This run uses the IHP SG13G2 PDK with a modified .lib file. The gates' delay, capacitance and power values were changed, so the results differ from those of the original IHP SG13G2. The other PDK files (.lef, .gds, wire RC) are unchanged.

`src/rtl/dmux_stream_nway_if.sv`:
```
`default_nettype none
// +----------------------------------------------------------------------------+
// | dmux_stream_nway_if                                                        |
// | Producer-side and consumer-side handshake bundle for dmux_stream_nway.     |
// | Rev 1.0                                                                    |
// +----------------------------------------------------------------------------+
interface dmux_stream_nway_if #(
   parameter int WIDTH   = 8,
   parameter int NUM_OUT = 8,
   parameter int SEL_W   = 3
);
   logic                       in_valid;
   logic                       in_ready;
   logic [WIDTH-1:0]           in_data;
   logic [SEL_W-1:0]           in_sel;
   logic                       in_bcast;
   logic [NUM_OUT-1:0]         out_valid;
   logic [NUM_OUT-1:0]         out_ready;
   logic [NUM_OUT*WIDTH-1:0]   out_data;
   logic                       drop;

   // The demultiplexer itself sits on the slave side.
   modport slave (
      input  in_valid, in_data, in_sel, in_bcast, out_ready,
      output in_ready, out_valid, out_data, drop
   );

   modport master (
      output in_valid, in_data, in_sel, in_bcast, out_ready,
      input  in_ready, out_valid, out_data, drop
   );
endinterface
`default_nettype wire

```
`src/rtl/dmux_stream_nway.sv`:
```
`default_nettype none
// +----------------------------------------------------------------------------+
// | dmux_stream_nway                                                           |
// | Registered 1-to-NUM_OUT stream demux with unicast/broadcast steering.      |
// | Rev 1.0                                                                    |
// +----------------------------------------------------------------------------+
module dmux_stream_nway #(
   parameter int WIDTH   = 8,
   parameter int NUM_OUT = 8,
   parameter int SEL_W   = 3
) (
   input  wire logic          clk,
   input  wire logic          rst,
   dmux_stream_nway_if.slave  bus
);
   logic [SEL_W-1:0]   w_sel;
   logic [NUM_OUT-1:0] w_full;
   logic [NUM_OUT-1:0] w_free;
   logic [NUM_OUT-1:0] w_sel_hit;
   logic [NUM_OUT-1:0] w_target;
   logic               w_sel_in_range;
   logic               w_in_ready;
   logic               w_accept;
   logic               w_drop_nxt;
   logic               r_drop;

   assign w_sel          = bus.in_sel;
   assign w_free         = ~w_full | bus.out_ready;
   assign w_sel_in_range = (32'(w_sel) < NUM_OUT);

   // Out-of-range unicast is always accepted so it can be discarded.
   always_comb begin
      w_in_ready = 1'b1;
      if (bus.in_bcast) begin
         w_in_ready = &w_free;
      end else if (w_sel_in_range) begin
         w_in_ready = |(w_free & w_sel_hit);
      end
   end

   assign w_accept   = bus.in_valid & w_in_ready;
   assign w_drop_nxt = w_accept & ~bus.in_bcast & ~w_sel_in_range;

   always_comb begin
      w_target = '0;
      if (w_accept) begin
         w_target = bus.in_bcast ? {NUM_OUT{1'b1}} : w_sel_hit;
      end
   end

   always_ff @(posedge clk or posedge rst) begin
      if (rst) begin
         r_drop <= 1'b0;
      end else begin
         r_drop <= w_drop_nxt;
      end
   end

   generate
      for (genvar k = 0; k < NUM_OUT; k++) begin : g_chan
         logic             r_full;
         logic [WIDTH-1:0] r_data;

         assign w_sel_hit[k] = (32'(w_sel) == k);

         always_ff @(posedge clk or posedge rst) begin
            if (rst) begin
               r_full <= 1'b0;
               r_data <= '0;
            end else if (w_target[k]) begin
               r_full <= 1'b1;
               r_data <= bus.in_data;
            end else if (bus.out_ready[k]) begin
               r_full <= 1'b0;
            end
         end

         assign w_full[k]                        = r_full;
         assign bus.out_data[k*WIDTH +: WIDTH]   = r_data;
      end
   endgenerate

   assign bus.in_ready  = w_in_ready;
   assign bus.out_valid = w_full;
   assign bus.drop      = r_drop;
endmodule
`default_nettype wire

```
`src/flat_wrapper.sv`:
```
// flat-port wrapper written by rule: the top's interface ports become plain ports
module dmux_stream_nway_flat 
#(
   parameter int WIDTH   = 8,
   parameter int NUM_OUT = 8,
   parameter int SEL_W   = 3
)
  (clk, rst, bus_in_valid, bus_in_data, bus_in_sel, bus_in_bcast, bus_out_ready, bus_in_ready, bus_out_valid, bus_out_data, bus_drop);
  dmux_stream_nway_if #(.WIDTH(WIDTH), .NUM_OUT(NUM_OUT), .SEL_W(SEL_W)) bus_i ();
  input  wire logic clk;
  input  wire logic rst;
  input wire logic [$bits(bus_i.in_valid)-1:0] bus_in_valid;
  input wire logic [$bits(bus_i.in_data)-1:0] bus_in_data;
  input wire logic [$bits(bus_i.in_sel)-1:0] bus_in_sel;
  input wire logic [$bits(bus_i.in_bcast)-1:0] bus_in_bcast;
  input wire logic [$bits(bus_i.out_ready)-1:0] bus_out_ready;
  output wire logic [$bits(bus_i.in_ready)-1:0] bus_in_ready;
  output wire logic [$bits(bus_i.out_valid)-1:0] bus_out_valid;
  output wire logic [$bits(bus_i.out_data)-1:0] bus_out_data;
  output wire logic [$bits(bus_i.drop)-1:0] bus_drop;
  assign bus_i.in_valid = bus_in_valid;
  assign bus_i.in_data = bus_in_data;
  assign bus_i.in_sel = bus_in_sel;
  assign bus_i.in_bcast = bus_in_bcast;
  assign bus_i.out_ready = bus_out_ready;
  assign bus_in_ready = bus_i.in_ready;
  assign bus_out_valid = bus_i.out_valid;
  assign bus_out_data = bus_i.out_data;
  assign bus_drop = bus_i.drop;
  dmux_stream_nway #(.WIDTH(WIDTH), .NUM_OUT(NUM_OUT), .SEL_W(SEL_W)) u_core (.clk(clk), .rst(rst), .bus(bus_i));
endmodule
```
`config.mk`:
```
export PLATFORM = ihp-sg13g2
export DESIGN_NAME = dmux_stream_nway_flat
export DESIGN_NICKNAME = d
export VERILOG_FILES = /design/src/rtl/dmux_stream_nway_if.sv /design/src/rtl/dmux_stream_nway.sv /design/src/flat_wrapper.sv
export SDC_FILE = /design/constraint.sdc
export NUM_CORES = 1
export LEC_CHECK = 0
export ABC_AREA = 1
export BUFFER_PORTS_ARGS = -buffer_cell sg13g2_buf_2
export CORE_ASPECT_RATIO = 1.2
export CORE_UTILIZATION = 45
export DETAILED_ROUTE_END_ITERATION = 16
export LIB_FILES = /design/modified/sg13g2_stdcell_typ_1p20V_25C.lib
export PLACE_DENSITY = 0.71
export RECOVER_POWER = 25
export SLEW_MARGIN = 40
export SYNTH_ARGS = -nofsm -noshare
export SYNTH_HDL_FRONTEND = slang
export SYNTH_SLANG_ARGS = --single-unit
```
`constraint.sdc`:
```
create_clock -name clk -period 5.52 [get_ports clk]
set_input_delay 0.828 -clock clk [delete_from_list [all_inputs] [get_ports clk]]
set_output_delay 0.828 -clock clk [all_outputs]
set_load 0.01 [all_outputs]
```
`ihp-sg13g2_excerpts/config.mk`:
```
# Some lines of ihp-sg13g2/config.mk
# The design's config.mk overrides what is set with ?=.
export DONT_USE_CELLS += \
sg13g2_lgcp_1 \
sg13g2_sighold \
sg13g2_slgcp_1 \
sg13g2_dfrbp_2
export IO_PLACER_V ?= Metal2
export IO_PLACER_H ?= Metal3
export MIN_ROUTING_LAYER    ?= Metal2
export MAX_ROUTING_LAYER    ?= Metal5
```
`ihp-sg13g2_excerpts/tech.lef`:
```
# Some lines of ihp-sg13g2/lef/sg13g2_tech.lef
LAYER Metal1
  TYPE ROUTING ;
  DIRECTION HORIZONTAL ;
  PITCH 0.42 ;
  WIDTH 0.16 ;
END Metal1
LAYER Metal2
  TYPE ROUTING ;
  DIRECTION VERTICAL ;
  PITCH 0.48 ;
  WIDTH 0.20 ;
END Metal2
LAYER Metal3
  TYPE ROUTING ;
  DIRECTION HORIZONTAL ;
  PITCH 0.42 ;
  WIDTH 0.20 ;
END Metal3
LAYER Metal4
  TYPE ROUTING ;
  DIRECTION VERTICAL ;
  PITCH 0.48 ;
  WIDTH 0.20 ;
END Metal4
LAYER Metal5
  TYPE ROUTING ;
  DIRECTION HORIZONTAL ;
  PITCH 0.42 ;
  WIDTH 0.20 ;
END Metal5
# Some lines of ihp-sg13g2/lef/sg13g2_stdcell.lef
SITE CoreSite
  CLASS CORE ;
  SIZE 0.48 BY 3.78 ;
END CoreSite
```
`ihp-sg13g2_excerpts/setRC.tcl`:
```
# Some lines of ihp-sg13g2/setRC.tcl
# kohm/um and pF/um, for estimates until the routed wires are extracted.
set_layer_rc -layer Metal2 -resistance 2.53519E-03 -capacitance 1.69121E-04
set_layer_rc -layer Metal3 -resistance 1.54329E-03 -capacitance 1.82832E-04
set_layer_rc -layer Metal4 -resistance 6.31424E-04 -capacitance 1.66454E-04
set_layer_rc -layer Metal5 -resistance 6.84051E-04 -capacitance 8.57431E-05
set_wire_rc -signal -resistance 2.07259E-03 -capacitance 1.73072E-04
set_wire_rc -clock -resistance 2.48603E-03 -capacitance 1.44812E-04
```
`ihp-sg13g2_excerpts/modified/cells.lib`:
```
/* Modified .lib (not the original IHP SG13G2 values) */
/* An excerpt, not the whole library; the values are the modified ones that the flow read. It holds,
   for a selection of cell families, the type with the most total area after synthesis of run 1. It
   also covers part of the worst setup path after synthesis of run 1. Delay tables are given for
   some arcs of that path, cut to the rows and columns near its slews and loads. The other tables
   are samples, cut to their first index points. Other cells, attributes and tables are omitted. */
/* /design/modified/sg13g2_stdcell_typ_1p20V_25C.lib (modified) */
library (sg13g2_stdcell_typ_1p20V_25C) {
  delay_model : table_lookup;
  capacitive_load_unit (1,pf);
  leakage_power_unit : "1pW";
  time_unit : "1ns";
  voltage_unit : "1V";
  nom_voltage : 1.2;
  power_lut_template (POWER_7x7ds1) {
    variable_1 : input_transition_time;
    variable_2 : total_output_net_capacitance;
  }
  lu_table_template (TIMING_DELAY_7x7ds1) {
    variable_1 : input_net_transition;
    variable_2 : total_output_net_capacitance;
  }
  power_lut_template (passive_POWER_7x1ds1) {
    variable_1 : input_transition_time;
  }
  cell (sg13g2_a21oi_1) {
    area : 9.072;
    cell_leakage_power : 132.793;
    pin (Y) {
      direction : "output";
      function : "!((A1*A2)+B1)";
      timing () {
        related_pin : "A1";
        timing_sense : negative_unate;
        timing_type : combinational;
        cell_rise (TIMING_DELAY_7x7ds1) {
          index_1 ("0.0186, 0.0966, 0.174");
          index_2 ("0.001, 0.0234");
          values ( \
            "0.0586378, 0.223379", \
            "0.0908097, 0.263952", \
            "0.108421, 0.298065" \
          );
        }
      }
    }
    pin (A1) {
      direction : "input";
      capacitance : 0.00334545;
    }
    pin (A2) {
      direction : "input";
      capacitance : 0.00338493;
    }
    pin (B1) {
      direction : "input";
      capacitance : 0.0031949;
    }
  }
  cell (sg13g2_and2_2) {
    area : 10.8864;
    pin (X) {
      direction : "output";
      function : "(A*B)";
      timing () {
        related_pin : "B";
        timing_sense : positive_unate;
        timing_type : combinational;
        cell_rise (TIMING_DELAY_7x7ds1) {
          index_1 ("0.0186, 0.0966");
          index_2 ("0.001, 0.0468, 0.078");
          values ( \
            "0.0924284, 0.175713, 0.222823", \
            "0.128385, 0.212425, 0.259593" \
          );
        }
      }
    }
    pin (A) {
      direction : "input";
      capacitance : 0.0035541;
    }
    pin (B) {
      direction : "input";
      capacitance : 0.00357451;
    }
  }
  cell (sg13g2_and3_2) {
    area : 12.7008;
    cell_leakage_power : 186.107;
    pin (X) {
      direction : "output";
      function : "(A*B*C)";
    }
    pin (A) {
      direction : "input";
      capacitance : 0.00357624;
    }
    pin (B) {
      direction : "input";
      capacitance : 0.00353354;
    }
    pin (C) {
      direction : "input";
      capacitance : 0.00353898;
    }
  }
  cell (sg13g2_buf_16) {
    area : 45.36;
    cell_leakage_power : 789.672;
    pin (X) {
      direction : "output";
      function : "A";
      timing () {
        related_pin : "A";
        timing_sense : positive_unate;
        timing_type : combinational;
        cell_rise (TIMING_DELAY_7x7ds1) {
          index_1 ("0.0186, 0.0966, 0.174");
          index_2 ("0.001, 0.3744, 0.624");
          values ( \
            "0.0710814, 0.165026, 0.220984", \
            "0.118885, 0.214346, 0.270185", \
            "0.149893, 0.247914, 0.303506" \
          );
        }
      }
      internal_power () {
        related_pin : "A";
        rise_power (POWER_7x7ds1) {
          index_1 ("0.0186, 0.0966");
          index_2 ("0.001, 0.3744");
          values ( \
            "0.0915594, 0.10189", \
            "0.0901196, 0.0972903" \
          );
        }
      }
    }
    pin (A) {
      direction : "input";
      capacitance : 0.0192664;
    }
  }
  cell (sg13g2_dfrbpq_1) {
    area : 48.9888;
    cell_leakage_power : 367.572;
    pin (Q) {
      direction : "output";
      function : "IQ";
      timing () {
        related_pin : "CLK";
        timing_sense : non_unate;
        timing_type : rising_edge;
        cell_rise (TIMING_DELAY_7x7ds1) {
          index_1 ("0.0186, 0.0966");
          index_2 ("0.001, 0.0234");
          values ( \
            "0.192264, 0.272514", \
            "0.238476, 0.319433" \
          );
        }
      }
    }
    pin (CLK) {
      direction : "input";
      capacitance : 0.00290816;
      internal_power () {
        rise_power (passive_POWER_7x1ds1) {
          index_1 ("0.0186, 0.0966, 0.174");
          values ( \
            "0.0133666, 0.0128992, 0.0129311" \
          );
        }
      }
    }
    pin (D) {
      direction : "input";
      capacitance : 0.0014906;
    }
    pin (RESET_B) {
      direction : "input";
      capacitance : 0.00534099;
    }
    ff (IQ,IQN) {
      clear : "RESET_B'";
      clocked_on : "CLK";
      next_state : "D";
    }
  }
  cell (sg13g2_inv_1) {
    area : 5.4432;
    cell_leakage_power : 40.322;
    pin (Y) {
      direction : "output";
      function : "!(A)";
      timing () {
        related_pin : "A";
        timing_sense : negative_unate;
        timing_type : combinational;
        cell_rise (TIMING_DELAY_7x7ds1) {
          index_1 ("0.0186, 0.0966");
          index_2 ("0.001, 0.0234, 0.039");
          values ( \
            "0.0230325, 0.0950845, 0.143513", \
            "0.0446134, 0.142664, 0.193023" \
          );
        }
      }
    }
    pin (A) {
      direction : "input";
      capacitance : 0.00272408;
    }
  }
  cell (sg13g2_nand2_1) {
    area : 7.2576;
    pin (Y) {
      direction : "output";
      function : "!(A*B)";
      timing () {
        related_pin : "A";
        timing_sense : negative_unate;
        timing_type : combinational;
        cell_fall (TIMING_DELAY_7x7ds1) {
          index_1 ("0.0966, 0.174, 0.3294");
          index_2 ("0.001, 0.0234, 0.039");
          values ( \
            "0.101099, 0.316294, 0.439638", \
            "0.125626, 0.384288, 0.516063", \
            "0.159168, 0.491166, 0.645756" \
          );
        }
      }
    }
    pin (A) {
      direction : "input";
      capacitance : 0.00279935;
    }
    pin (B) {
      direction : "input";
      capacitance : 0.00288878;
    }
  }
  cell (sg13g2_nand2_2) {
    area : 10.8864;
    cell_leakage_power : 114.022;
    pin (Y) {
      direction : "output";
      function : "!(A*B)";
      timing () {
        related_pin : "A";
        timing_sense : negative_unate;
        timing_type : combinational;
        cell_fall (TIMING_DELAY_7x7ds1) {
          index_1 ("0.0186, 0.0966, 0.174");
          index_2 ("0.001, 0.0468, 0.078");
          values ( \
            "0.0530197, 0.24541, 0.372421", \
            "0.0929486, 0.32448, 0.453035", \
            "0.115477, 0.39316, 0.529601" \
          );
        }
      }
      timing () {
        related_pin : "B";
        timing_sense : negative_unate;
        timing_type : combinational;
        cell_rise (TIMING_DELAY_7x7ds1) {
          index_1 ("0.0186, 0.0966, 0.174");
          index_2 ("0.001, 0.0468, 0.078");
          values ( \
            "0.0470103, 0.17252, 0.255527", \
            "0.0931559, 0.254993, 0.340534", \
            "0.116891, 0.320968, 0.415635" \
          );
        }
      }
    }
    pin (A) {
      direction : "input";
      capacitance : 0.00542387;
    }
    pin (B) {
      direction : "input";
      capacitance : 0.00554174;
    }
  }
  cell (sg13g2_nand2b_2) {
    area : 14.5152;
    pin (Y) {
      direction : "output";
      function : "!(!A_N*B)";
      timing () {
        related_pin : "A_N";
        timing_sense : positive_unate;
        timing_type : combinational;
        cell_fall (TIMING_DELAY_7x7ds1) {
          index_1 ("0.0186, 0.0966");
          index_2 ("0.001, 0.0468");
          values ( \
            "0.160848, 0.359525", \
            "0.233759, 0.432865" \
          );
        }
      }
    }
    pin (A_N) {
      direction : "input";
      capacitance : 0.00213369;
    }
    pin (B) {
      direction : "input";
      capacitance : 0.00544719;
    }
  }
  cell (sg13g2_nor2_2) {
    area : 10.8864;
    cell_leakage_power : 139.323;
    pin (Y) {
      direction : "output";
      function : "!(A+B)";
      timing () {
        related_pin : "A";
        timing_sense : negative_unate;
        timing_type : combinational;
        cell_rise (TIMING_DELAY_7x7ds1) {
          index_1 ("0.0186, 0.0966");
          index_2 ("0.001, 0.0234, 0.039");
          values ( \
            "0.065789, 0.177359, 0.253105", \
            "0.104756, 0.22862, 0.305695" \
          );
        }
      }
    }
    pin (A) {
      direction : "input";
      capacitance : 0.00632562;
    }
    pin (B) {
      direction : "input";
      capacitance : 0.00610871;
    }
  }
  cell (sg13g2_o21ai_1) {
    area : 9.072;
    cell_leakage_power : 146.902;
    pin (Y) {
      direction : "output";
      function : "!((A1+A2)*B1)";
      timing () {
        related_pin : "A1";
        timing_sense : negative_unate;
        timing_type : combinational;
        cell_rise (TIMING_DELAY_7x7ds1) {
          index_1 ("0.0186, 0.0966");
          index_2 ("0.001, 0.0234, 0.039");
          values ( \
            "0.0741941, 0.248226, 0.367392", \
            "0.105837, 0.284196, 0.403676" \
          );
        }
      }
      internal_power () {
        related_pin : "B1";
        rise_power (POWER_7x7ds1) {
          index_1 ("0.0186, 0.0966, 0.174");
          index_2 ("0.001, 0.0234");
          values ( \
            "0.00262373, 0.00341938", \
            "0.00238613, 0.00305371", \
            "0.00261584, 0.0028296" \
          );
        }
      }
    }
    pin (A1) {
      direction : "input";
      capacitance : 0.003911;
    }
    pin (A2) {
      direction : "input";
      capacitance : 0.0038751;
    }
    pin (B1) {
      direction : "input";
      capacitance : 0.00372317;
    }
  }
  cell (sg13g2_or2_1) {
    area : 9.072;
    cell_leakage_power : 93.0649;
    pin (X) {
      direction : "output";
      function : "(A+B)";
      timing () {
        related_pin : "A";
        timing_sense : positive_unate;
        timing_type : combinational;
        cell_rise (TIMING_DELAY_7x7ds1) {
          index_1 ("0.0186, 0.0966, 0.174");
          index_2 ("0.001, 0.0234");
          values ( \
            "0.064258, 0.139469", \
            "0.106625, 0.182432", \
            "0.133947, 0.210745" \
          );
        }
      }
    }
    pin (A) {
      direction : "input";
      capacitance : 0.00350563;
    }
    pin (B) {
      direction : "input";
      capacitance : 0.00326191;
    }
  }
  cell (sg13g2_tielo) {
    area : 7.2576;
    cell_leakage_power : 51.4847;
    pin (L_LO) {
      direction : "output";
      function : "0";
    }
  }
}
```
# results with the modified .lib
# == Word-level counts from Yosys, hierarchy flattened ==
# Cells that the tools add are included.
# classes
eq_ne,7
mux,19
n_bitwise,4
n_reduce_logical,11
# ops
cell,count
1-bit 2-to-1 mux,17
8-bit 2-to-1 mux,2
2-bit nonzero test,8
3-bit equality test (second input constant),4
8-bit AND,1
8-bit inverter,1
8-bit OR,1
8-bit AND reduction,1
8-bit OR reduction,1
3-bit by 2-bit equality test with 1-bit output (second input constant),2
3-bit by 1-bit equality test with 1-bit output (second input constant),1
3-bit logical NOT,1
1-bit AND,1
# totals
register_bits,72
inputBits,23
output_inout_bits,74
elab_cells,57

# == Logic depth before layout (Yosys ltp) ==
# Gate-level depths: netlist of run 1.
# depth
word_depth,8
depth_mapped,11
depth_no_buf,9

# == Worst setup path before layout of run 1 ==
# OpenSTA, ideal clock, no wires.
# synth_path
kind,in2out
start,in bus_out_ready[6]
end,out bus_in_ready
arrival_ns,1.724
required_ns,4.692
slack_ns,2.968
path_stages,6
n_path_buf,0
cell_sequence,nand2b_2 nand2_2 and2_2 nand2_2 o21ai_1 nand2_1
# synth_via
elab_chain_len,4
elab_cells_between_ends,5
cone_classes,mux: 1; bitwise: 2; reduce/logical: 2
# synth_rtl
item,line_no,text
start: declaration,flat_wrapper.sv:16,input wire logic [$bits(bus_i.out_ready)-1:0] bus_out_ready;
8-bit OR (*),dmux_stream_nway.sv:28,assign w_free = ~w_full | bus.out_ready;
8-bit AND,dmux_stream_nway.sv:37,w_in_ready = |(w_free & w_sel_hit);
8-bit OR reduction,dmux_stream_nway.sv:37,
1-bit 2-to-1 mux (*),dmux_stream_nway.sv:34,if (bus.in_bcast) begin
end: declaration,flat_wrapper.sv:17,output wire logic [$bits(bus_i.in_ready)-1:0] bus_in_ready;
# Mark *: on every way between the ends. The rest lies on a longest branch, timed or not.

# == Worst setup path after layout of run 1 ==
# layout_path
start,in bus_out_ready[5]
end,reg u_core.g_chan[3].r_data[4]
# layout_via
elab_chain_len,6
elab_cells_between_ends,7
cone_classes,mux: 2; bitwise: 3; reduce/logical: 2
# layout_rtl
item,line_no,text
8-bit OR (*),dmux_stream_nway.sv:28,
8-bit AND,dmux_stream_nway.sv:37,
8-bit OR reduction,dmux_stream_nway.sv:37,
1-bit 2-to-1 mux (*),dmux_stream_nway.sv:34,
1-bit AND (*),dmux_stream_nway.sv:41,assign w_accept = bus.in_valid & w_in_ready;
8-bit 2-to-1 mux (*),dmux_stream_nway.sv:46,if (w_accept) begin
end signal: assignment,dmux_stream_nway.sv:72,r_data <= bus.in_data;
end: declaration,dmux_stream_nway.sv:62,logic [WIDTH-1:0] r_data;
# Marks and branches as above.
# A chain may end at the register's enable or synchronous reset.

# == The excerpt's cells in the synthesized netlist of run 1 ==
# synth_cells_by_type
cell_type,count,area_um2
dfrbpq_1,72,3527.2
o21ai_1,147,1333.6
buf_16,6,272.2
inv_1,19,103.4
nor2_2,8,87.1
nand2_2,7,76.2
and3_2,5,63.5
nand2b_2,3,43.5
nand2_1,4,29.0
a21oi_1,2,18.1
and2_2,1,10.9
or2_1,1,9.1
tielo,1,7.3
other types (12),34,366.5
all cells,310,5947.6

# == Slew, load and delay along the worst setup path after synthesis of run 1 ==
# OpenSTA, ideal clock, no wires.
# synth_path_start
kind,in2out
port_arrival_ns,0.8280
# synth_arcs
cell_type,arc,edges,in_slew_ns,fanout,load_pF,arc_delay_ns
nand2b_2,A_N to Y,fall to fall,0.0000,3,0.0142,0.2009
nand2_2,B to Y,fall to rise,0.1148,1,0.0037,0.1087
and2_2,B to X,rise to rise,0.0749,2,0.0091,0.1332
nand2_2,A to Y,rise to fall,0.0420,1,0.0038,0.0775
o21ai_1,A1 to Y,fall to rise,0.0763,2,0.0092,0.1627
nand2_1,A to Y,rise to fall,0.1435,1,0.0100,0.2130
# synth_capture
arrival_ns,1.7240
required_ns,4.6920
slack_ns,2.9680

# results with the modified .lib
==> results of run 1 <==
## cells by family after synthesis
kind of cell    Yosys count  share of synthesized area (%)
buf+inv                  48                           10.6
flops                    72                           59.3
simple gates             38                           6.80
other cells               1                          0.122
compound gates          151                           23.2
## registers in the layout, summed over array words and instances, names as in the netlist
register              cells
u_core.g_chan.r_full      8
u_core.g_chan.r_data     64
## power breakdown
group / switching [mW] / internal (mW)
combinational: 0.180 / 0.153
sequential: 0.0628 / 1.10
clock: 0.149 / 0.312
## cell type report
cell class / instances / area, um2 / share of cell area (%)
tie cells: 1 / 7.26 / 0.104
multi-input cells: 189 / 1780 / 25.6
clock buffers: 25 / 464 / 6.69
repair buffers: 126 / 1040 / 15.0
flip-flops and latches: 72 / 3530 / 50.8
inverters: 22 / 125 / 1.80
## through the flow
| stage | std cells | util, % | instance area [um2] |
|---|---|---|---|
| floorplan | 310 | - | 5950 |
| CTS | 435 | 55.2 | 6990 |
| detailed placement | 410 | 51.6 | 6530 |
| global route | 435 | 54.9 | 6950 |
| finish | 435 | 54.9 | 6950 |
| global placement | 410 | 51.6 | 6530 |
## final timing paths
kind                                                  from                    endpoint  slack [ns]  depth (start not counted)
worst max register to register     u_core.g_chan[5].r_full  u_core.g_chan[3].r_data[4]        2.89                         12
worst max-delay path                      bus_out_ready[5]  u_core.g_chan[3].r_data[4]        2.62                         13
worst min-delay path            u_core.g_chan[5].r_data[7]  u_core.g_chan[5].r_data[7]        0.36                          2
max in group asynchronous                              rst  u_core.g_chan[0].r_data[6]        3.46                          6
worst min register to register  u_core.g_chan[5].r_data[7]  u_core.g_chan[5].r_data[7]        0.36                          2
min in group asynchronous                              rst  u_core.g_chan[2].r_data[3]        0.73                          2
## layout by cell type, fill, tap and decap left out, types with 2 or more instances in the layout
cell	n
o21ai_1	147
buf_2	78
dfrbpq_1	72
buf_1	56
inv_1	19
buf_8	16
nor2_2	8
nand2_2	7
and3_2	5
nand2_1	4
inv_2	3
nand2b_2	3
nor2_1	3
nand3_1	2
a21oi_1	2
## worst max-delay path, cell delays in order
cell,delay (ns)
buf_2,0.07
nand2b_2,0.24
nand2_1,0.14
o21ai_1,0.10
nor2_1,0.17
a21oi_1,0.13
o21ai_1,0.29
buf_1,0.25
buf_1,0.23
buf_1,0.25
buf_1,0.29
o21ai_1,0.13
o21ai_1,0.07
## routing by layer
metal | vias up | routed length [um]
Metal5 | - | 5
Metal4 | 2 | 446
Metal3 | 93 | 5510
Metal2 | 1298 | 7320
Metal1 | 1370 | -
==> results by group, run 1 <==
Status
  – Status: finished with violations
  – Failing checks: fanout limit

Yosys
  – Synth Register Bits: 72
  – Most common library cells after synthesis: 147 x o21ai_1, 72 x dfrbpq_1, 19 x inv_1, 10 x buf_4, 9 x buf_1
  – Ys flop type: dfrbpq_1
  – Cell taking the most area after synthesis: dfrbpq_1
  – Average size of a mapped cell: 19.2 um2
  – Post-synthesis sequential area ratio: between 50 and 60%
  – Synth Warn #: 1
  – Cells after Synth: 310
  – Cell Area, Synth: 5950 um2
  – Top cells by area, synth: dfrbpq_1 59%, o21ai_1 22%, buf_16 4.6%, buf_4 2.4%, inv_1 1.7%
  – Most frequent cell after synthesis: o21ai_1
  – Synth top area share: ~60%
  – Post-synthesis cell type count: 25
  – Syn Nets: approximately 330

Timing
  – Worst Skew: 0.00797 ns
  – Final Hold Slack: 0.361 ns
  – Worst setup margin: 2.62 ns
  – RSZ-0062 raised after global routing: false
  – Final hold violation count: 0
  – Max-fanout violation count: 1
  – Final Cycle Share: a little over half
  – Relative slew slack: 85.1%
  – Final min period: 2.90 ns
  – Setup TNS: 0 ns
  – Final setup viols: 0
  – Worst Max-Slew Pin Slew: around 0.37 ns
  – Peak Freq: about 340 MHz
  – Fin. max-slew vios: 0

Worst setup path
  – CP Data Arrival Time: 3.20 ns
  – Worst endpoint required time: 5.82 ns
  – Crit end category: flop
  – CP startpoint kind: primary input
  – CP Max Fanout: 8
  – Setup Crit Path Kind: in2reg

Floorplanning
  – DIE AREA: 22,500 um2
  – Height of the die: 161 um
  – # Taps: 0
  – Starting Density: 47.0%
  – IO Count: 97
  – Die X: 140 um
  – Row count: 32
  – Core area: 12,700 um2

Power and ir drop
  – PwrDens: approximately 280 nW/um2
  – Leakage: 344 nW
  – Maximum VDD drop: 0.00345 V
  – Total Power: 1.96 mW

Job
  – Max-Cap Viols: 0

Route
  – Starting DRT DRC Count: between 200 and 300
  – Routed Antenna Nets: 0
  – Mean routed wirelength per cell: approximately 30 um
  – Via count: 2,763
  – Drt total wl: ~13 mm
  – DRC viols: 0
  – DR vias/cell: 6.35
  – Pre-Repair DR Iteration Count: 4

Global routing
  – Largest net degree at the start of global routing: 17
  – GRT Util Overall: 8.19%
  – First-pass GRT wire length: a little under 20 mm
  – Number of global-route vias before repair: 2,723
  – Top Usage Layer GRT: Metal2
  – Overflow after GRT: 0
  – Metal4 Use GR: 0.245%
  – Grt Metal2 use: 21.7%
  – GRT Metal3 Usage: 11.9%
  – Initial antenna violation count: 0

CTS
  – Clock Latency Late Sink: 0.46 ns
  – Clock Path Buffers: 2
  – Post-CTS resize count: 0
  – CTS Hold Bufs: 0
  – CTS tree: done
  – Setup Fix Bufs, Post-CTS: 0
  – Root buffer cell: buf_4
  – H-tree depth: 4
  – TritonCTS Buffers: 17
  – Clock transition at path regs: about 0.05 ns
  – Clock Sinks: 72

Worst hold path
  – Worst Hold Class: reg2reg

Placed design
  – Pre-CTS WS: 2.21 ns
  – Dpl hpwl: ~10 mm
  – I/O Buffers: 95
  – Routability cong.: 0.503

Finish
  – Nets: between 400 and 500
  – Share of layout cells above drive strength 1: 28.3%
  – Fillers: 718
  – Diodes inserted: 0
  – Area Growth Syn to Fin: 16.8%
No activity file was read; power rests on OpenSTA's default activity.
==> inputs of run 2 (changes only) <==
--- a/config.mk
+++ b/config.mk
@@ -11,7 +11,7 @@
 export CORE_UTILIZATION = 45
 export DETAILED_ROUTE_END_ITERATION = 16
 export LIB_FILES = /design/modified/sg13g2_stdcell_typ_1p20V_25C.lib
-export PLACE_DENSITY = 0.71
+export PLACE_DENSITY = 0.74
 export RECOVER_POWER = 25
 export SLEW_MARGIN = 40
 export SYNTH_ARGS = -nofsm -noshare
==> constraint.sdc (replaced) <==
create_clock -name clk -period 2.6 [get_ports clk]
set_input_delay 0.39 -clock clk [delete_from_list [all_inputs] [get_ports clk]]
set_output_delay 0.39 -clock clk [all_outputs]
set_load 0.01 [all_outputs]
# results with the modified .lib
==> run 2 against run 1 <==
Against the previous run: the run still ends with fanout limit unresolved; final cell count up 1.1%; routed wire length up 0.20%; first-iteration DRC count is 18% lower; worst hold slack worse by 0.25 ns; global-route usage is 0.14 points higher; via count decreased by 0.90%; sequential cell count stayed put; utilization is 0.65 points higher; critical path type is now reg2out; critical endpoint is now bus_in_ready; largest cell class unchanged.
==> results by group, run 2 (same netlist as run 1, synthesis figures left out) <==
Global routing
  – GRT Util Overall: 8.33%
  – First-pass GRT wire length: approximately 20 mm
  – Initial antenna violation count: 0
  – Overflow after GRT: 0
  – Number of global-route vias before repair: 2,726
  – Largest net degree at the start of global routing: 17

Placed design
  – Pre-CTS WS: 0.294 ns
  – Dpl cells: 415
  – I/O Buffers: 95
  – Routability cong.: 0.503
  – Dpl hpwl: between 10 and 15 mm

Finish
  – Commonest non-fill, non-tap cells in the layout: 147 x o21ai_1, 103 x buf_2, 72 x dfrbpq_1
  – Non-filler cells, final: 440
  – Most common cell after layout, fill and taps aside: o21ai_1
  – Nets: approximately 460
  – Area Growth Syn to Fin: 18.2%
  – Most flops, register: u_core.g_chan.r_data
  – Multi-input gate area: 1780 um2
  – Share of layout cells above drive strength 1: 33.6%
  – Diodes inserted: 0
  – Fillers: between 700 and 800
  – Max reg flops: 64
  – Register area: 3530 um2
  – Top flop regs: u_core.g_chan.r_data: 64 flops, u_core.g_chan.r_full: 8 flops

Power and ir drop
  – Internal: 3.36 mW
  – Maximum VDD drop: 0.00420 V
  – PwrDens: 597 nW/um2
  – Sequential Power Share: approximately three fifths
  – Leakage: around 340 nW
  – Sw Pwr: about 0.83 mW
  – Sw frac: 19.9%
  – Logic pwr share: 17.7%
  – Total Power: ~4.2 mW
  – Clk pwr share: 23.3%

Timing
  – Final min period: 2.19 ns
  – Setup TNS: 0 ns
  – Fin. max-slew vios: 0
  – Final setup viols: 0
  – Worst Max-Slew Pin Slew: 0.392 ns
  – RSZ-0062 raised after global routing: false
  – Relative slew slack: 84.4%
  – Worst setup margin: 0.412 ns
  – Max-fanout violation count: 1
  – Peak Freq: between 400 and 500 MHz
  – Final Cycle Share: a little over four fifths
  – Final Hold Slack: roughly 0.12 ns
  – Worst Skew: 0.00430 ns
  – Final hold violation count: 0

Worst hold path
  – Hold Path Stages: 2
  – Worst Hold Class: in2reg
  – Worst Hold Path EP: u_core.g_chan[0].r_full
  – Hold_sp: bus_out_ready[0]

CTS
  – Root buffer cell: buf_4
  – Clock Sinks: 72
  – CTS Hold Bufs: 0
  – Setup Fix Bufs, Post-CTS: 0
  – TritonCTS Buffers: 17
  – H-tree depth: 4
  – Clock Path Buffers: 2
  – CTS tree: done
  – Post-CTS resize count: 0
  – Clock Latency Late Sink: 0.46 ns
  – Clock transition at path regs: 0.05 ns

Floorplanning
  – DIE AREA: 22,500 um2
  – Height of the die: approximately 160 um
  – Starting Density: a little under half
  – Row count: 32
  – Core area: between 10,000 and 15,000 um2
  – IO Count: 97
  – Die X: 140 um
  – # Taps: 0

Worst setup path
  – Crit end category: output port
  – WP buf/inv: 1
  – Reg2reg start: u_core.g_chan[6].r_full
  – Worst r2r dst: u_core.g_chan[3].r_data[7]
  – R2r setup slk: 0.55 ns
  – Max stage delay on crit path: 0.25 ns
  – Setup Crit Path Kind: reg2out
  – CP Max Fanout: 3
  – CP startpoint kind: flop
  – Worst endpoint required time: 2.21 ns
  – Cells on worst reg2reg path: 9
  – Slowest stage cell, crit path: dfrbpq_1
  – CP Data Arrival Time: 1.80 ns
  – Worst path top cell family by delay: simple AND/OR/NAND/NOR gates
  – Cell mode on critical path: nand2_2
  – CP cell instances: nand2b_2, nand2_2, and2_2, nand2_2, o21ai_1, nand2_1, buf_2

Route
  – DRC viols: 0
  – Starting DRT DRC Count: 231
  – Via count: 2,738
  – Pre-Repair DR Iteration Count: 4
  – Routed Antenna Nets: 0
  – Drt total wl: 13.3 mm
  – Mean routed wirelength per cell: 30.3 um
  – DR vias/cell: 6.22

Job
  – Max-Cap Viols: 0

Status
  – Status: finished with violations
  – Failing checks: fanout limit
[run 2: changes by cell type in the layout (fill, tap and decap cells not counted)]
cell	previous run	this run
buf_2	78	103
buf_1	56	36
[run 2: worst max-delay path by stage]
stage | from | to | slack (ns) | cells after the start
6_report | u_core.g_chan[6].r_full | bus_in_ready | 0.41 | 7
5_1_grt | u_core.g_chan[6].r_full | bus_in_ready | 0.22 | 7
4_1_cts | u_core.g_chan[6].r_full | bus_in_ready | 0.38 | 7
3_5_place_dp | bus_out_ready[6] | u_core.g_chan[3].r_data[2] | 0.29 | 10
3_3_place_gp | bus_out_ready[6] | u_core.g_chan[2].r_data[0] | 0.32 | 11
2_1_floorplan | rst | u_core.g_chan[0].r_data[0] | 0.43 | 1
[run 2: power groups by stage]
stage / registers (mW) / clock network [mW] / logic (mW)
2_1_floorplan: 2.54 / 0 / 0.356
3_3_place_gp: 2.49 / 0 / 0.728
3_5_place_dp: 2.50 / 0 / 0.749
4_1_cts: 2.48 / 0.993 / 0.753
5_1_grt: 2.50 / 1.05 / 0.815
6_report: 2.47 / 0.978 / 0.741
[run 2: final cells by class]
type,instances,area share [%]
Clock buffer,25,6.61
Inverter,22,1.78
Multi-Input combinational cell,189,25.3
Sequential cell,72,50.2
Tie cell,1,0.103
Timing Repair Buffer,131,16.0
[run 2: per-stage QoR]
step	instance area (um2)	utilization [%]
floorplan	5950	-
global placement	6560	51.9
detailed placement	6560	51.9
CTS	7030	55.5
global route	7030	55.5
finish	7030	55.5
[run 2: routing by layer]
layer	vias to the layer above	wire (um)	GRT usage [%]
Metal1	1380	-	-
Metal2	1269	7250	22.8
Metal3	89	5460	11.8
Metal4	0	603	0
Metal5	-	0	0
[run 2: worst reg2reg max path: stages, from the launching register on]
cell	delay [ns]
dfrbpq_1	0.25
nand2b_2	0.20
nand2_2	0.14
and2_2	0.15
nand2_2	0.08
o21ai_1	0.19
a21oi_2	0.24
o21ai_1	0.18
buf_1	0.32
o21ai_1	0.12
==> inputs of run 3 (changes only) <==
--- a/config.mk
+++ b/config.mk
@@ -11,7 +11,7 @@
 export CORE_UTILIZATION = 45
 export DETAILED_ROUTE_END_ITERATION = 16
 export LIB_FILES = /design/modified/sg13g2_stdcell_typ_1p20V_25C.lib
-export PLACE_DENSITY = 0.74
+export PLACE_DENSITY = 0.71
 export RECOVER_POWER = 25
 export SLEW_MARGIN = 40
 export SYNTH_ARGS = -nofsm -noshare
==> constraint.sdc (replaced) <==
create_clock -name clk -period 2.1 [get_ports clk]
set_input_delay 0.315 -clock clk [delete_from_list [all_inputs] [get_ports clk]]
set_output_delay 0.315 -clock clk [all_outputs]
set_load 0.01 [all_outputs]
# results with the modified .lib
==> run 3 against run 2 <==
Against the previous run: the flow still finishes with violations (fanout limit); clock skew increased by 0.00075 ns; die area unchanged; global-route usage decreased by 0.18 points; register-to-register slack got worse by 0.50 ns; non-clock buffer count increased by 24; sequential cell count unchanged; final cell count increased by 5.5%.
==> results by group, run 3 (same netlist as run 1, synthesis figures left out) <==
Floorplanning
  – Row count: 32
  – Core area: 12,700 um2
  – # Taps: 0
  – Die X: 140 um
  – DIE AREA: about 23,000 um2
  – IO Count: 97
  – Height of the die: 161 um
  – Starting Density: 47.0%

Finish
  – Max reg flops: 64
  – Area Growth Syn to Fin: 22.6%
  – Nets: 481
  – Share of layout cells above drive strength 1: 37.1%
  – Most flops, register: u_core.g_chan.r_data
  – Most common cell after layout, fill and taps aside: o21ai_1
  – Commonest non-fill, non-tap cells in the layout: 147 x o21ai_1, 112 x buf_2, 70 x dfrbpq_1
  – Core Util, Final: between 50% and 60%
  – Diodes inserted: 0
  – Top flop regs: u_core.g_chan.r_data: 64 flops, u_core.g_chan.r_full: 8 flops

CTS
  – Clock Latency Late Sink: 0.46 ns
  – H-tree depth: 4
  – Clock Sinks: 72
  – Clock transition at path regs: 0.05 ns
  – TritonCTS Buffers: 17
  – CTS Hold Bufs: 0
  – CTS tree: done
  – Clock Path Buffers: 2
  – Root buffer cell: buf_4

Global routing
  – Overflow after GRT: 0
  – Largest net degree at the start of global routing: 17
  – Number of global-route vias before repair: 2,801
  – GRT Util Overall: 8.15%
  – First-pass GRT wire length: 20.0 mm
  – Initial antenna violation count: 0

Job
  – Max-Cap Viols: 0

Worst hold path
  – Worst Hold Class: in2reg

Timing
  – Final setup viols: 0
  – Worst Max-Slew Pin Slew: 0.379 ns
  – Final Hold Slack: 0.0425 ns
  – Final min period: 2.05 ns
  – Worst Skew: 0.00505 ns
  – Peak Freq: 487 MHz
  – Fin. max-slew vios: 0
  – Relative slew slack: a little over four fifths
  – RSZ-0062 raised after global routing: true
  – Worst setup margin: 0.0463 ns
  – Final hold violation count: 0
  – Setup TNS: 0 ns
  – Final Cycle Share: 97.8%
  – Max-fanout violation count: 1

Worst setup path
  – CP startpoint kind: flop
  – Crit end category: flop
  – Slowest stage cell, crit path: dfrbpq_2
  – Worst path top cell family by delay: buffers and inverters
  – Max stage delay on crit path: 0.24 ns
  – Cell mode on critical path: buf_1
  – CP Data Arrival Time: 2.37 ns
  – CP cell instances: nand2b_2, buf_1, buf_1, buf_1, buf_1, buf_1, buf_1, buf_1, buf_1, buf_1, buf_1, buf_1, buf_1, buf_1, buf_1, buf_1, buf_1, nand2_2
  – Setup Crit Path Kind: reg2reg
  – WP buf/inv: 16
  – Worst endpoint required time: ~2.4 ns
  – CP Max Fanout: 3

Placed design
  – I/O Buffers: 95
  – Dpl hpwl: 10.1 mm
  – Pre-CTS WS: roughly 0.019 ns
  – Routability cong.: 0.500

Power and ir drop
  – Leakage: 326 nW
  – PwrDens: 717 nW/um2
  – Maximum VDD drop: 0.00584 V

Status
  – Status: finished with violations
  – Failing checks: fanout limit

Route
  – Routed Antenna Nets: 0
  – DR vias/cell: 6.08
  – DRC viols: 0
  – Mean routed wirelength per cell: approximately 29 um
  – Starting DRT DRC Count: 225
  – Via count: 2,822
  – Pre-Repair DR Iteration Count: 4
  – Drt total wl: around 14 mm
==> run 3: final cells by class <==
| type | count | area, um2 |
|---|---|---|
| clock buffer | 25 | 464 |
| fill | 709 | 5360 |
| inverter | 22 | 127 |
| multi-input combinational | 189 | 1800 |
| sequential | 72 | 3530 |
| tie | 1 | 7.26 |
| timing repair buffer | 155 | 1360 |
==> run 3: power breakdown <==
group | switching (mW) | internal (mW)
Clock | 0.391 | 0.820
Sequential | 0.163 | 2.90
Combinational | 0.482 | 0.471
Total | 1.04 | 4.19
==> run 3: through the flow <==
step                      cell area (um2)  std cells  power (mW)
final                                7290        464        5.23
after global routing                 7290        464        5.42
after CTS                            7130        444        5.23
after detailed placement             6660        418        4.03
after global placement               6660        418        4.00
after floorplan                      5950        310        3.58
==> run 3: final timing paths <==
| check | start | endpoint | slack (ns) | depth (start not counted) |
|---|---|---|---|---|
| setup / recovery | u_core.g_chan[6].r_full | u_core.g_chan[6].r_full | 0.05 | 18 |
| min in group asynchronous | rst | u_core.g_chan[2].r_data[5] | 0.28 | 2 |
| hold reg to reg | u_core.g_chan[6].r_data[2] | u_core.g_chan[6].r_data[2] | 0.37 | 2 |
| max in group asynchronous | rst | u_core.g_chan[7].r_data[4] | 1.12 | 4 |
| hold / removal | bus_out_ready[0] | u_core.g_chan[0].r_full | 0.04 | 2 |
| setup reg to reg | u_core.g_chan[6].r_full | u_core.g_chan[6].r_full | 0.05 | 18 |
==> run 3: metal layers <==
metal / share of wire (%) / global-route usage (%) / wire [um] / vias up
Metal5: 0 / 0 / 0 / -
Metal4: 1.7 / 0 / 233 / 0
Metal3: 41 / 11.9 / 5540 / 47
Metal2: 57 / 21.9 / 7730 / 1346
Metal1: - / - / - / 1429
==> run 3: worst register-to-register path, stage delays in order (launching register included) <==
cell      delay [ns]
dfrbpq_2        0.24
nand2b_2        0.09
buf_1           0.13
buf_1           0.10
buf_1           0.09
buf_1           0.09
buf_1           0.09
buf_1           0.10
buf_1           0.10
buf_1           0.09
buf_1           0.09
buf_1           0.11
buf_1           0.09
buf_1           0.08
buf_1           0.08
buf_1           0.09
buf_1           0.08
buf_1           0.09
nand2_2         0.08
==> run 3: timing repair <==
| action | 4_1_cts | 5_1_grt |
|---|---|---|
| endpoints found under the setup margin | 1 | 62 |
| pin swaps | 1 | 9 |
| setup buffers | 1 | 20 |
| resized for setup | 2 | 6 |
| cloned | 0 | 0 |
